### config.mk
export PLATFORM = asap7
export DESIGN_NAME = maze_port_arbiter
export DESIGN_NICKNAME = d
export VERILOG_FILES = /design/src/rtl/maze_port_arbiter.sv
export SDC_FILE = /design/constraint.sdc
export NUM_CORES = 1
export LEC_CHECK = 0
export ABC_AREA = 1
export BUFFER_PORTS_ARGS = -buffer_cell BUFx2_ASAP7_75t_R
export CORE_AREA = 1.2 1.2 8.7 8.9
export CORNER = TC
export CTS_BUF_LIST = BUFx2_ASAP7_75t_R
export DETAILED_ROUTE_END_ITERATION = 10
export DIE_AREA = 0 0 9.9 10.1
export GPL_TIMING_DRIVEN = 0
export PLACE_DENSITY_LB_ADDON = 0.2
export SETUP_SLACK_MARGIN = 5.0
export SYNTH_ARGS = -nofsm -noshare
export SYNTH_HDL_FRONTEND = slang
export SYNTH_SLANG_ARGS = --single-unit
### constraint.sdc
# times in ps, capacitances in fF
create_clock -name clk_25MHz -period 720 [get_ports clk_25MHz]
set_clock_uncertainty 10 [all_clocks]
set_input_delay 216 -clock clk_25MHz [delete_from_list [all_inputs] [get_ports clk_25MHz]]
set_output_delay 216 -clock clk_25MHz [all_outputs]
set_load 10 [all_outputs]
### src/rtl/maze_port_arbiter.sv
// Shares one single-port maze BRAM between the pixel renderer (one-entry tile cache)
// and three round-robin query requesters (pacman, ghost1, ghost2).
module maze_port_arbiter #(
    parameter int MAZE_COLS = 28,
    parameter int MAZE_ROWS = 31
) (
    input  logic        clk_25MHz,
    input  logic        Reset,
    input  logic        render_active,
    input  logic [4:0]  render_row,
    input  logic [4:0]  render_col,
    output logic        render_wall,
    input  logic [2:0]  q_req,
    input  logic [14:0] q_row,
    input  logic [14:0] q_col,
    output logic [2:0]  q_ack,
    output logic [2:0]  q_valid,
    output logic        q_wall,
    output logic [4:0]  rom_row,
    output logic [4:0]  rom_col,
    input  logic        rom_data
);

    localparam logic [5:0] ROW_LIM = 6'(MAZE_ROWS);
    localparam logic [5:0] COL_LIM = 6'(MAZE_COLS);

    // Where next cycle's render_wall comes from.
    typedef enum logic [1:0] {
        RW_ZERO  = 2'd0,
        RW_ROM   = 2'd1,
        RW_CACHE = 2'd2
    } rw_sel_e;

    function automatic logic addr_ok(input logic [4:0] row, input logic [4:0] col);
        return ({1'b0, row} < ROW_LIM) && ({1'b0, col} < COL_LIM);
    endfunction

    function automatic logic [1:0] rr_next(input logic [1:0] idx);
        case (idx)
            2'd0:    return 2'd1;
            2'd1:    return 2'd2;
            default: return 2'd0;
        endcase
    endfunction

    function automatic logic [4:0] slice5(input logic [14:0] bus, input logic [1:0] idx);
        case (idx)
            2'd0:    return bus[4:0];
            2'd1:    return bus[9:5];
            default: return bus[14:10];
        endcase
    endfunction

    logic [1:0] ptr_q, ptr_d;
    logic       cache_valid_q;
    logic [4:0] cache_row_q, cache_col_q;
    logic       cache_data_q;
    rw_sel_e    rw_sel_q, rw_sel_d;
    logic [2:0] q_valid_q;
    logic       q_oob_q;

    logic       render_ok_s, render_hit_s, render_miss_s;
    logic       gnt_found_s;
    logic [1:0] gnt_idx_s, cand_s;
    logic [4:0] gnt_row_s, gnt_col_s;
    logic [2:0] q_ack_s;

    // Render cache lookup; a miss claims the BRAM port this cycle.
    always_comb begin
        render_ok_s   = addr_ok(render_row, render_col);
        render_hit_s  = cache_valid_q && (cache_row_q == render_row) && (cache_col_q == render_col);
        render_miss_s = !Reset && render_active && render_ok_s && !render_hit_s;
        if (render_active && render_ok_s) begin
            rw_sel_d = render_miss_s ? RW_ROM : RW_CACHE;
        end else begin
            rw_sel_d = RW_ZERO;
        end
    end

    // Round-robin query grant, searching from the pointer, only when render leaves the port free.
    always_comb begin
        gnt_found_s = 1'b0;
        gnt_idx_s   = ptr_q;
        cand_s      = ptr_q;
        if (!Reset && !render_miss_s) begin
            for (int k = 0; k < 3; k++) begin
                if (!gnt_found_s && q_req[cand_s]) begin
                    gnt_found_s = 1'b1;
                    gnt_idx_s   = cand_s;
                end
                cand_s = rr_next(cand_s);
            end
        end else begin
            gnt_found_s = 1'b0;
        end
        q_ack_s   = gnt_found_s ? (3'b001 << gnt_idx_s) : 3'b000;
        gnt_row_s = slice5(q_row, gnt_idx_s);
        gnt_col_s = slice5(q_col, gnt_idx_s);
        ptr_d     = gnt_found_s ? rr_next(gnt_idx_s) : ptr_q;
    end

    // BRAM address mux: render miss, granted query, or parked at zero.
    always_comb begin
        if (render_miss_s) begin
            rom_row = render_row;
            rom_col = render_col;
        end else if (gnt_found_s) begin
            rom_row = gnt_row_s;
            rom_col = gnt_col_s;
        end else begin
            rom_row = 5'd0;
            rom_col = 5'd0;
        end
    end

    assign q_ack = q_ack_s;

    // Responses; Reset squashes anything still in flight from the previous cycle.
    always_comb begin
        render_wall = 1'b0;
        if (Reset) begin
            render_wall = 1'b0;
        end else begin
            case (rw_sel_q)
                RW_ROM:   render_wall = rom_data;
                RW_CACHE: render_wall = cache_data_q;
                default:  render_wall = 1'b0;
            endcase
        end
        q_valid = Reset ? 3'b000 : q_valid_q;
        q_wall  = (!Reset && (|q_valid_q)) ? (q_oob_q | rom_data) : 1'b0;
    end

    // State update; the cache data bit fills the cycle after its miss, when rom_data is valid.
    always_ff @(posedge clk_25MHz) begin
        if (Reset) begin
            ptr_q         <= 2'd0;
            cache_valid_q <= 1'b0;
            cache_row_q   <= 5'd0;
            cache_col_q   <= 5'd0;
            cache_data_q  <= 1'b0;
            rw_sel_q      <= RW_ZERO;
            q_valid_q     <= 3'b000;
            q_oob_q       <= 1'b0;
        end else begin
            ptr_q     <= ptr_d;
            rw_sel_q  <= rw_sel_d;
            q_valid_q <= q_ack_s;
            q_oob_q   <= gnt_found_s && !addr_ok(gnt_row_s, gnt_col_s);
            if (render_miss_s) begin
                cache_valid_q <= 1'b1;
                cache_row_q   <= render_row;
                cache_col_q   <= render_col;
            end
            if (rw_sel_q == RW_ROM) begin
                cache_data_q <= rom_data;
            end
        end
    end

endmodule

; ---- Word level (Yosys, flattened, before mapping)
; Index checks and enable logic that the tools add are counted.
[totals]
n_memories = 0
ff_bits = 20
latch_bits = 0
inputBits = 47
romBits = 0
word_cells = 81
out_inout_bits = 18
ramBits = 0
[op_classes]
n_reduce_logical = 24
n_lt_le_gt_ge = 7
eq_ne = 7
addsub = 0
n_mul = 0
div = 0
mux = 32
bitwise = 2
shift = 1
[ops]
columns = op, n
row1 = 5-bit < comparator (second input constant), 4
row2 = 5-bit 2-to-1 mux, 4
row3 = 5-bit case mux with 2 select lines, 2
row4 = 1-bit logical AND, 13
row5 = 2-bit 2-to-1 mux, 6
row6 = 2-bit case mux with 2 select lines, 3
row7 = 1-bit 2-to-1 mux, 11
row8 = 5-bit == test, 2
row9 = 2-bit by 3-bit < comparator with 1-bit output (second input constant), 3
row10 = 2-bit by 1-bit == test with 1-bit output (second input constant), 4
row11 = 1-bit binary-select mux with 2-bit select, 3
row12 = 1-bit logical NOT, 6
row13 = 2-bit logical NOT, 3
row14 = 3-bit 2-to-1 mux, 2
row15 = 3-bit OR reduction, 1
row16 = 1-bit by 2-bit left shift with 3-bit output (first input constant), 1
row17 = 2-bit == test (second input constant), 1
row18 = 1-bit case mux with 2 select lines, 1
row19 = 2-bit OR reduction, 1
row20 = 1-bit inverter, 1
row21 = 1-bit bitwise OR, 1

; ---- Logic depth before layout (Yosys ltp)
; Gate-level depths: netlist (run 1).
[logic_depth]
ltp_word = 23
mapped_depth = 16
mapped_depth_nobuf = 15

; ---- Worst setup path before layout (run 1)
; No wires, ideal clock.
[synth_path]
path_kind = in2out
start = input render_row[1]
end = output rom_col[0]
arrival_ps = 521.4
stages = 11
slack_ps = -27.4
required_ps = 494.0
path_buffers = 0
path_cell_list = OR2x2 > NAND2x2 > NOR2x1 > NAND2x1 > OAI21x1 > NAND2x2 > OAI21x1 > NAND2x2 > NOR2x2 > AO21x1 > AO21x1
[synth_between]
elab_chain_cells = 12
word_cells_on_any_way = 17
cone_classes = order compare (1) / eq/ne (2) / mux (5) / reduce/logical (9)
[synth_rtl]
columns = element, line
row1 = from (decl), 10  ; input logic [4:0] render_row,
row2 = branches (longest 4 deep; another with 5-bit < comparator), -
row3 = 1-bit logical AND *, 72  ; render_miss_s = !Reset && render_active && render_ok_s && !render_hit_s;
row4 = 1-bit logical NOT, 85  ; if (!Reset && !render_miss_s) begin
row5 = 1-bit logical AND, 85
row6 = 2-bit 2-to-1 mux, 85
row7 = 2-bit by 1-bit == test with 1-bit output / 2-bit logical NOT (equally long branches), 47  ; case (idx)
row8 = 5-bit case mux with 2 select lines, 47
row9 = 5-bit 2-to-1 mux, 107  ; end else if (gnt_found_s) begin
row10 = 5-bit 2-to-1 mux *, 104  ; if (render_miss_s) begin
row11 = to (decl), 20  ; output logic [4:0] rom_col,
; Every way passes the cells marked *.

; ---- Worst setup path in the final report (run 1)
[layout_path]
start = input render_row[0]
end = output rom_row[3]
[layout_between]
elab_chain_cells = 12
word_cells_on_any_way = 17
cone_classes = order compare (1) / eq/ne (2) / mux (5) / reduce/logical (9)
[layout_rtl]
columns = element, line
row1 = branches (longest 4 deep; another with 5-bit < comparator), -
row2 = 1-bit logical AND *, 72
row3 = 1-bit logical NOT, 85
row4 = 1-bit logical AND, 85
row5 = 2-bit 2-to-1 mux, 85
row6 = 2-bit by 1-bit == test with 1-bit output / 2-bit logical NOT (equally long branches), 47
row7 = 5-bit case mux with 2 select lines, 47
row8 = 5-bit 2-to-1 mux, 107
row9 = 5-bit 2-to-1 mux *, 104
row10 = to (decl), 19  ; output logic [4:0] rom_row,
; Marks and branches as above.

==> results of run 1 <==
[repair_timing]
action / CTS / global route
gates cloned: 1 / 0
setup buffers: 18 / 18
hold endpoints to repair: 0 / 0
pin swaps: 42 / 54
gates resized for setup: 62 / 27
endpoints found under the setup margin: 13 / 13
[Yosys cell counts, drive strengths merged]
| master | number | area share |
|---|---|---|
| AND3 | 12 | 0.036 |
| AOI22 | 2 | 0.0099 |
| NAND3 | 4 | 0.026 |
| AOI211 | 2 | 0.012 |
| XOR2 | 9 | 0.050 |
| OAI21 | 24 | 0.095 |
| DFFHQN | 20 | 0.20 |
| OA22 | 1 | 0.0049 |
| XNOR2 | 6 | 0.033 |
| AND5 | 2 | 0.0079 |
| AOI21 | 13 | 0.051 |
| OR3 | 2 | 0.0059 |
| AO21 | 13 | 0.039 |
| NOR2 | 39 | 0.12 |
| NOR3 | 1 | 0.0054 |
| AND4 | 2 | 0.0069 |
| BUF | 6 | 0.023 |
| OAI22 | 2 | 0.0099 |
| AO22 | 4 | 0.018 |
| OA21 | 2 | 0.0069 |
| NAND2 | 38 | 0.13 |
| OR5 | 1 | 0.0040 |
| OR2 | 2 | 0.0059 |
| INV | 43 | 0.070 |
| AND2 | 10 | 0.030 |
[worst reg2reg max path, stage by stage, from the launching register on]
cell and delay (ps):
DFFHQNx1 76, BUFx6f 34, NAND3x2 17, INVx1 12
NOR2x1 20, NAND2x2 25, NOR2x2 15, OAI21x1 22
BUFx6f 22, NAND2x2 10, NAND2x2 27, BUFx3 28
NAND2x2 9, OAI21x1 8, NOR2x1 17, BUFx3 22
NOR2x1 11, NAND2x1 11, OAI21x1 10
[cells by family after synthesis]
| logic type | Yosys count | share of synthesized area |
|---|---|---|
| buf+inv | 49 | 0.0923 |
| xor+xnor | 15 | 0.0830 |
| compound gates | 63 | 0.246 |
| simple gates | 113 | 0.381 |
| flops | 20 | 0.198 |
[state kept, by name (all words and copies together), names as in the netlist]
register,cells
cache_data_q,1
q_oob_q,1
rw_sel_q,2
cache_col_q,5
cache_valid_q,1
cache_row_q,5
q_valid_q,3
ptr_q,2
[cells in the final DEF, fill, tap and decap left out, drive strengths merged, types with 10 or more instances in the layout]
cell type  synthesis  routed
OAI21             24      24
NOR2              39      39
AOI21             13      13
INV               43      44
AO21              13      13
AND2              10      10
NAND2             38      38
BUF                6     108
DFFHQN            20      20
AND3              12      12
[layer usage]
metal / vias up / routed length, microns / global-route usage / part of all wire
M2: 1321 / 244 / 0.166 / 0.36
M1: 1037 / - / - / -
M3: 141 / 332 / 0.163 / 0.49
M5: 0 / 38 / 0.0278 / 0.056
M6: 0 / 0 / 0 / 0
M4: 30 / 69 / 0.0379 / 0.10
M7: - / 0 / 0 / 0
[area by class of cell]
cell class,count,area (sq um),area share
Multi-Input combinational cell,191,21.6,0.512
Timing Repair Buffer,99,10.0,0.237
Sequential cell,20,5.83,0.138
Inverter,43,2.14,0.0508
Tap cell,54,1.57,0.0373
Buffer,6,0.729,0.0173
Clock buffer,3,0.219,0.00518
Clock inverter,1,0.0729,0.00173
[metrics by stage]
step / cells / hold slack [ps] / power, W
2_1_floorplan: 260 / 44.1 / 0.0000982
3_3_place_gp: 378 / 47.2 / 0.000111
3_5_place_dp: 378 / 47.4 / 0.000112
4_1_cts: 401 / 46.2 / 0.000138
5_1_grt: 417 / 48.1 / 0.000151
6_report: 417 / 45.5 / 0.000146
[power by group]
part | switching (W) | internal (W)
Sequential | 0.00000245 | 0.0000358
Clock | 0.0000108 | 0.00000491
Combinational | 0.0000502 | 0.0000421
[how the worst max path moves through the flow]
| stage | startpoint | to | slack, ps | cells past startpoint |
|---|---|---|---|---|
| floorplan | render_col[0] | rom_col[0] | -15 | 11 |
| global placement | render_row[2] | rom_row[1] | -75 | 15 |
| detailed placement | render_row[2] | rom_row[1] | -78 | 15 |
| CTS | render_row[1] | rom_col[4] | -29 | 16 |
| global route | render_row[0] | rom_row[3] | -37 | 14 |
| finish | render_row[0] | rom_row[3] | -24 | 14 |
==> out/results.ini, run 1 <==
[place]
place.gp.congestion=0.557
port_buffers=64
place_area_sq_um=36.0
pre_cts_slack_ps=-78.0
dp_hpwl_microns=520

[timing]
tns_ps=-189
slew_violations=0
fmax_mhz=1340
setup_ws_ps=-23.7
rsz0062_at_grt=true
min_period_ps=744
report.final.hold_viol_count=0
period_share=1.03
tightest_slew_ps=65.5
relSlewSlack=0.795
setup_viol=10

[clocking]
clk_path_buf_depth=2
htree_levels=1
clk_pin_slew_worst_paths_ps=37
clk_latency_ps=48
ctsHoldBuffers=0
cts_inserted_buffers=3
cts.sinks=20
tritoncts=done
cts-root-buf=BUFx2

[worst_setup_path]
crit_type=input pin to primary output
path_max_fanout=8
cp-end-kind=primary output
path_cells=BUFx12f, XOR2x2, NAND2x1, NOR2x1, NAND2x1, OAI21x1, NAND2x2, OAI21x1, NAND2x2, INVx2, AO21x1, OAI21x1, NAND2x2, BUFx6f
critPathLaunchType=input pin
cp.required_ps=494
r2r-end=q_oob_q
r2r_slack_ps=302
reg2reg_depth=18
crit_buf_inv=3
cp_slowest_cell=NAND2x2
r2r-start=ptr_q[1]
arrival_ps=518
cpPeakStageDelay_ps=35
cpLargestDelayFamily=simple AND/OR/NAND/NOR gates

[grt]
grt_overflow=0
grt_start_max_net_pins=13
grtUsageTotal=0.0812
grt_pass1_wl_microns=1060
first_global_vias=2413

[worst_hold_path]
hold_path_class=flip-flop to flip-flop
min_path_cells=1
hold_start=cache_valid_q
hold_end=cache_valid_q

[yosys]
synth_cell_type_count=33
yosysSeqAreaShare=0.198
synth_seq_cells=20
yosysWarnings=1
synthesis.nets=307
syn_area_per_cell_sq_um=0.114
syn-cell-area_sq_um=29.5
netlist_instances=260

[routing]
wl_per_cell_microns=1.64
drc=0
wl_microns=684
drtIter0Drc=16
avgViaCountPerCell=6.06
drtPass1Iterations=2
postRouteAntennaNets=0
vias=2529

[layout]
syn_to_final_growth_pct=42.9
finish.utilization=0.777
fillCellCount=258
layout.nets=411
fin_area_sq_um=42.2
diodes=0
drive_above_1_share=0.477

[die]
pin_count=65
die_w_microns=9.90
die_y_microns=10.1
placementRows=27
core_sq_um=54.3
initial_core_util=0.543
die_area_sq_um=100

[outcome]
violations=setup timing
status=finished, violations left

[power_and_ir_drop]
power_density_mw_per_mm2=3470
ir_drop_v=0.000798
leakage_nw=40.1

[flow_run]
maxCapViolCount=0

Note: power is estimated with default switching activity, not from simulation.
==> run 2, diff against run 1 <==
CORE_AREA = 1.2 1.2 8.3 9.2   (was 1.2 1.2 8.7 8.9)
DIE_AREA = 0 0 9.5 10.4   (was 0 0 9.9 10.1)
==> run 2 against run 1 <==
The flow still finishes with violations (setup timing). Final cell count is 0.24% higher. Maximum frequency down 0.37%. Die area shrank 1.2%. Critical path type unchanged.
==> out/results.ini, run 2 (synthesis gave the netlist of run 1 again) <==
[worst_setup_path]
arrival_ps=521  ; +3 ps
critPathLaunchType=input pin
path_cells=BUFx4f, XNOR2x2, NOR2x1, NAND2x1, NOR2x1, AOI21x1, OAI21x1, OAI21x1, NAND2x2, INVx2, AOI22x1, AOI21x1, AO21x2, BUFx6f
cp.required_ps=494  ; about the same
crit_type=input pin to primary output
cp-end-kind=primary output
cpPeakStageDelay_ps=35  ; about the same
cp_slowest_cell=XNOR2x2
path_max_fanout=8  ; unchanged

[routing]
drc=0  ; unchanged
drtIter0Drc=18  ; +2
wl_microns=656  ; -4.1%
drtPass1Iterations=3  ; +1
avgViaCountPerCell=5.92  ; -2.4%
wl_per_cell_microns=1.57  ; -4.3%
vias=2473  ; -2.2%
postRouteAntennaNets=0  ; unchanged

[clocking]
cts.sinks=20  ; unchanged
cts-root-buf=BUFx2
htree_levels=1  ; unchanged
clk_path_buf_depth=2  ; unchanged
clk_pin_slew_worst_paths_ps=37  ; about the same
cts_inserted_buffers=3  ; unchanged
clk_latency_ps=50  ; +2 ps
tritoncts=done

[die]
die_y_microns=10.4  ; +3.0%
pin_count=65  ; unchanged
die_w_microns=9.50  ; -4.0%
die_area_sq_um=98.8  ; -1.2%
initial_core_util=0.537  ; -0.00635
placementRows=29  ; +7.4%
core_sq_um=55.0  ; +1.2%

[power_and_ir_drop]
cell_internal_pwr_w=0.0000810  ; -2.2%
ir_drop_v=0.000995  ; +25%
power_density_mw_per_mm2=3460  ; -0.29%
finalPower_w=0.000144  ; -1.3%
seqPwrFrac=0.265  ; +0.003
pwr-share-comb=0.623  ; -0.008
p_sw_frac=0.439  ; +0.00533
switching_power_w=0.0000634  ; about the same
power.share.clock=0.113  ; +0.006
leakage_nw=39.4  ; -1.8%

[layout]
layout.nets=408  ; -0.73%
multi_input_area_sq_um=21.7  ; +0.20%
fin_area_sq_um=41.8  ; -1.0%
final_common_cell=BUFx2
final_cell_mix=BUFx2 (46), NOR2x1 (34), INVx1 (34)
syn_to_final_growth_pct=41.5
fillCellCount=285  ; +10%
top_regs=cache_col_q (5), cache_row_q (5), q_valid_q (3)
diodes=0  ; unchanged
ff_latch_area_sq_um=5.83  ; unchanged
drive_above_1_share=0.469  ; -0.00714

[flow_run]
maxCapViolCount=0  ; unchanged

[grt]
grtUsageTotal=0.0814  ; +0.000170
first_global_vias=2425  ; +0.50%
grt_pass1_wl_microns=1050  ; -1.4%
grt_start_max_net_pins=13  ; unchanged
grt_overflow=0  ; unchanged

[timing]
period_share=1.04  ; +0.00388
setup_viol=10  ; unchanged
slew_violations=0  ; unchanged
tns_ps=-203  ; -14.2 ps
min_period_ps=747  ; +2.79 ps
setup_ws_ps=-26.5  ; -2.79 ps
relSlewSlack=0.789  ; -0.00642
report.final.hold_viol_count=0  ; unchanged
rsz0062_at_grt=true
tightest_slew_ps=67.6  ; +2.05 ps
fmax_mhz=1340  ; -0.37%

[place]
place_area_sq_um=36.1  ; +0.32%
place.gp.congestion=0.558  ; +0.23%
port_buffers=64  ; unchanged
dp_hpwl_microns=507  ; -2.4%

[worst_hold_path]
hold_path_class=flip-flop to flip-flop

[outcome]
status=finished, violations left
violations=setup timing

-- run 2: final timing paths --
kind / to / startpoint / slack, ps / depth (start not counted)
max: rom_col[1] / render_col[0] / -27 / 14
min: cache_valid_q / cache_valid_q / 45 / 1
max reg2reg: q_oob_q / ptr_q[1] / 305 / 16
min reg2reg: cache_valid_q / cache_valid_q / 45 / 1
-- run 2: critical path: cells and delay by family --
family | cells | cell delay, ps
buffers and inverters | 3 | 56
and+or+nand+nor | 4 | 71
AOI/OAI and AO/OA | 6 | 138
xor gates and xnor gates | 1 | 35
-- run 2: power by group through the flow --
| stage | clock network, W | logic [W] | registers, W |
|---|---|---|---|
| floorplan | 0 | 0.0000587 | 0.0000395 |
| global placement | 0 | 0.0000717 | 0.0000397 |
| detailed placement | 0 | 0.0000720 | 0.0000397 |
| CTS | 0.0000160 | 0.0000824 | 0.0000383 |
| global route | 0.0000171 | 0.0000934 | 0.0000384 |
| finish | 0.0000163 | 0.0000899 | 0.0000382 |
-- run 2: cell type report --
class	instances	share of cell area
repair buffers	95	0.227
well taps	58	0.0405
clock inverters	1	0.00175
inverters	43	0.0499
multi-input cells	192	0.518
clock buffers	3	0.00524
flip-flops and latches	20	0.140
plain buffers	6	0.0175
-- run 2: repair_timing --
item,CTS,global route
setup buffers,18,13
hold endpoints to repair,0,0
gates cloned,1,1
setup endpoints to repair,13,12
pin swaps,43,47
resized for setup,51,26
hold buffers,0,0
-- run 2: per-stage QoR --
stage                     hold slack, ps  worst slack, ps   util  cells
after CTS                           44.8            -26.9  0.716    405
after floorplan                     44.1            -15.4      -    260
after detailed placement            46.0            -80.7  0.657    382
final                               45.0            -26.5  0.760    418
after global routing                45.5            -35.9  0.760    418
after global placement              46.0            -79.2  0.657    382
-- run 2: per-layer routing --
layer	vias up	global-route usage	routed length (microns)
M7	-	0	0
M6	0	0	0
M5	0	0.0268	33
M4	33	0.0371	66
M3	111	0.168	331
M2	1298	0.163	225
M1	1031	-	-
==> run 3, diff against run 2 <==
BUFFER_PORTS_ARGS = default   (was -buffer_cell BUFx2_ASAP7_75t_R)
CORE_AREA = 1 1 7.6 8.4   (was 1.2 1.2 8.3 9.2)
CTS_CLUSTER_SIZE = 30   (was default)
DIE_AREA = 0 0 8.6 9.4   (was 0 0 9.5 10.4)
DONT_BUFFER_PORTS = 1   (was default)
==> run 3 against run 2 <==
The run now ends clean. Final cell count down 20%. Critical path depth down 3. Non-clock buffer count down 79. Sequential power about the same. First-iteration DRC count up 67%. Die area down 18%. Setup slack better by 28 ps. Hold slack better by 0.78 ps. Global-route usage up 0.64 points. Final area down 20%. Register-to-register slack better by 9 ps. Critical path type unchanged.
==> out/results.ini, run 3 (synthesis gave the netlist of run 1 again) <==
[clocking]
clk_latency_ps=48  ; -2 ps
tritoncts=done
htree_levels=1  ; unchanged
cts-root-buf=BUFx2
clk_pin_slew_worst_paths_ps=37  ; about the same
clk_path_buf_depth=2  ; unchanged
ctsHoldBuffers=0  ; unchanged
cts_inserted_buffers=3  ; unchanged
cts.sinks=20  ; unchanged

[outcome]
status=complete, no violations

[worst_setup_path]
cp-end-kind=primary output
cp.required_ps=494  ; about the same
crit_type=input pin to primary output
arrival_ps=493  ; -28 ps
path_cells=OR2x6, NAND2x2, INVx2, NAND2x1, NOR2x1, AOI21x1, NOR2x2, AOI21x1, AND3x1, NOR2x1, OAI22x1
path_max_fanout=7  ; -1
crit_buf_inv=1  ; -2
cpPeakStageDelay_ps=52  ; +17 ps
cpLargestDelayFamily=simple AND/OR/NAND/NOR gates
critPathLaunchType=input pin
cp_slowest_cell=OAI22x1

[routing]
drtIter0Drc=30  ; +12
drc=0  ; unchanged
postRouteAntennaNets=0  ; unchanged
drtPass1Iterations=2  ; -1
vias=2109  ; -15%
wl_microns=566  ; -14%
avgViaCountPerCell=6.30  ; +6.4%
wl_per_cell_microns=1.69  ; +7.7%

[die]
initial_core_util=0.620  ; +0.0827
core_sq_um=47.6  ; -13%
placementRows=27  ; -6.9%
pin_count=65  ; unchanged
die_area_sq_um=80.8  ; -18%
die_w_microns=8.60  ; -9.5%
die_y_microns=9.40  ; -9.6%

[timing]
period_share=0.999  ; -0.0383
relSlewSlack=0.549  ; -0.240
min_period_ps=719  ; -27.6 ps
tightest_slew_ps=144  ; +76.6 ps
tns_ps=0  ; +203 ps
report.final.hold_viol_count=0  ; unchanged
fmax_mhz=1390  ; +3.8%
slew_violations=0  ; unchanged
rsz0062_at_grt=true
setup_viol=0  ; -10

[layout]
layout.nets=329  ; -19%
final_cell_mix=NOR2x1 (34), INVx1 (34), NAND2x1 (28)
drive_above_1_share=0.302  ; -0.167
finish.utilization=0.702  ; -0.0575
diodes=0  ; unchanged
fillCellCount=285  ; unchanged
layoutNonFillerInstCount=335  ; -20%
top_regs=cache_col_q (5), cache_row_q (5), q_valid_q (3)
syn_to_final_growth_pct=13.3

[flow_run]
maxCapViolCount=0  ; unchanged

[place]
dp_hpwl_microns=463  ; -8.8%
dp_cells=314  ; -18%
place.gp.congestion=0.539  ; -3.4%
port_buffers=0  ; -100%

[grt]
grt_start_max_net_pins=13  ; unchanged
grt_overflow=0  ; unchanged
first_global_vias=2125  ; -12%
grt_pass1_wl_microns=912  ; -13%
grtUsageTotal=0.0878  ; +0.00644

[power_and_ir_drop]
ir_drop_v=0.000848  ; -15%
leakage_nw=28.1  ; -29%
power_density_mw_per_mm2=3680  ; +6.3%
finalPower_w=0.000123  ; -15%

[worst_hold_path]
hold_path_class=flip-flop to flip-flop

[run 3: cell count changes in the layout (fill, tap and decap cells not counted), sizes merged]
cell  change
BUF      -79
[run 3: cell type report]
cell class / instances / area (sq um) / area share
multi-input combinational: 192 / 21.5 / 0.641
buffer: 6 / 0.671 / 0.0200
inverter: 43 / 2.11 / 0.0632
clock inverter: 1 / 0.0729 / 0.00218
clock buffer: 3 / 0.219 / 0.00654
timing repair buffer: 16 / 1.52 / 0.0453
sequential: 20 / 5.83 / 0.174
tap: 54 / 1.57 / 0.0471
[run 3: worst paths after layout]
kind         cells past startpoint            from  slack (ps)              to
min reg2reg                      1  cache_col_q[3]          46  cache_col_q[3]
min                              1  cache_col_q[3]          46  cache_col_q[3]
max                             11   render_row[1]           1      rom_row[4]
max reg2reg                     17        ptr_q[1]         313         q_oob_q
[run 3: timing repair]
| action | 4_1_cts | 5_1_grt |
|---|---|---|
| setup buffers | 14 | 2 |
| pin swaps | 22 | 9 |
| setup endpoints to repair | 12 | 11 |
| resized for setup | 3 | 4 |
| gates cloned | 1 | 0 |
[run 3: report_power, final]
part	switching, W	internal, W	leakage (nW)
sequential	0.00000245	0.0000358	4.48
combinational	0.0000436	0.0000253	23.3
clock	0.0000109	0.00000491	0.281
[run 3: stage by stage]
stage	area [sq um]	setup WS, ps	hold slack, ps
after floorplan	29.8	-15.4	44.1
after detailed placement	31.3	-38.0	47.0
after global placement	31.3	-37.6	46.3
after global routing	33.5	-7.80	47.5
after CTS	33.1	2.44	45.5
final	33.5	1.05	45.8
[run 3: per-layer routing]
layer | share of wire | wire [microns] | global-route usage
M7 | 0 | 0 | 0
M6 | 0 | 0 | 0
M4 | 0.11 | 61 | 0.0470
M2 | 0.34 | 194 | 0.162
M5 | 0.053 | 30 | 0.0269
M3 | 0.49 | 280 | 0.190
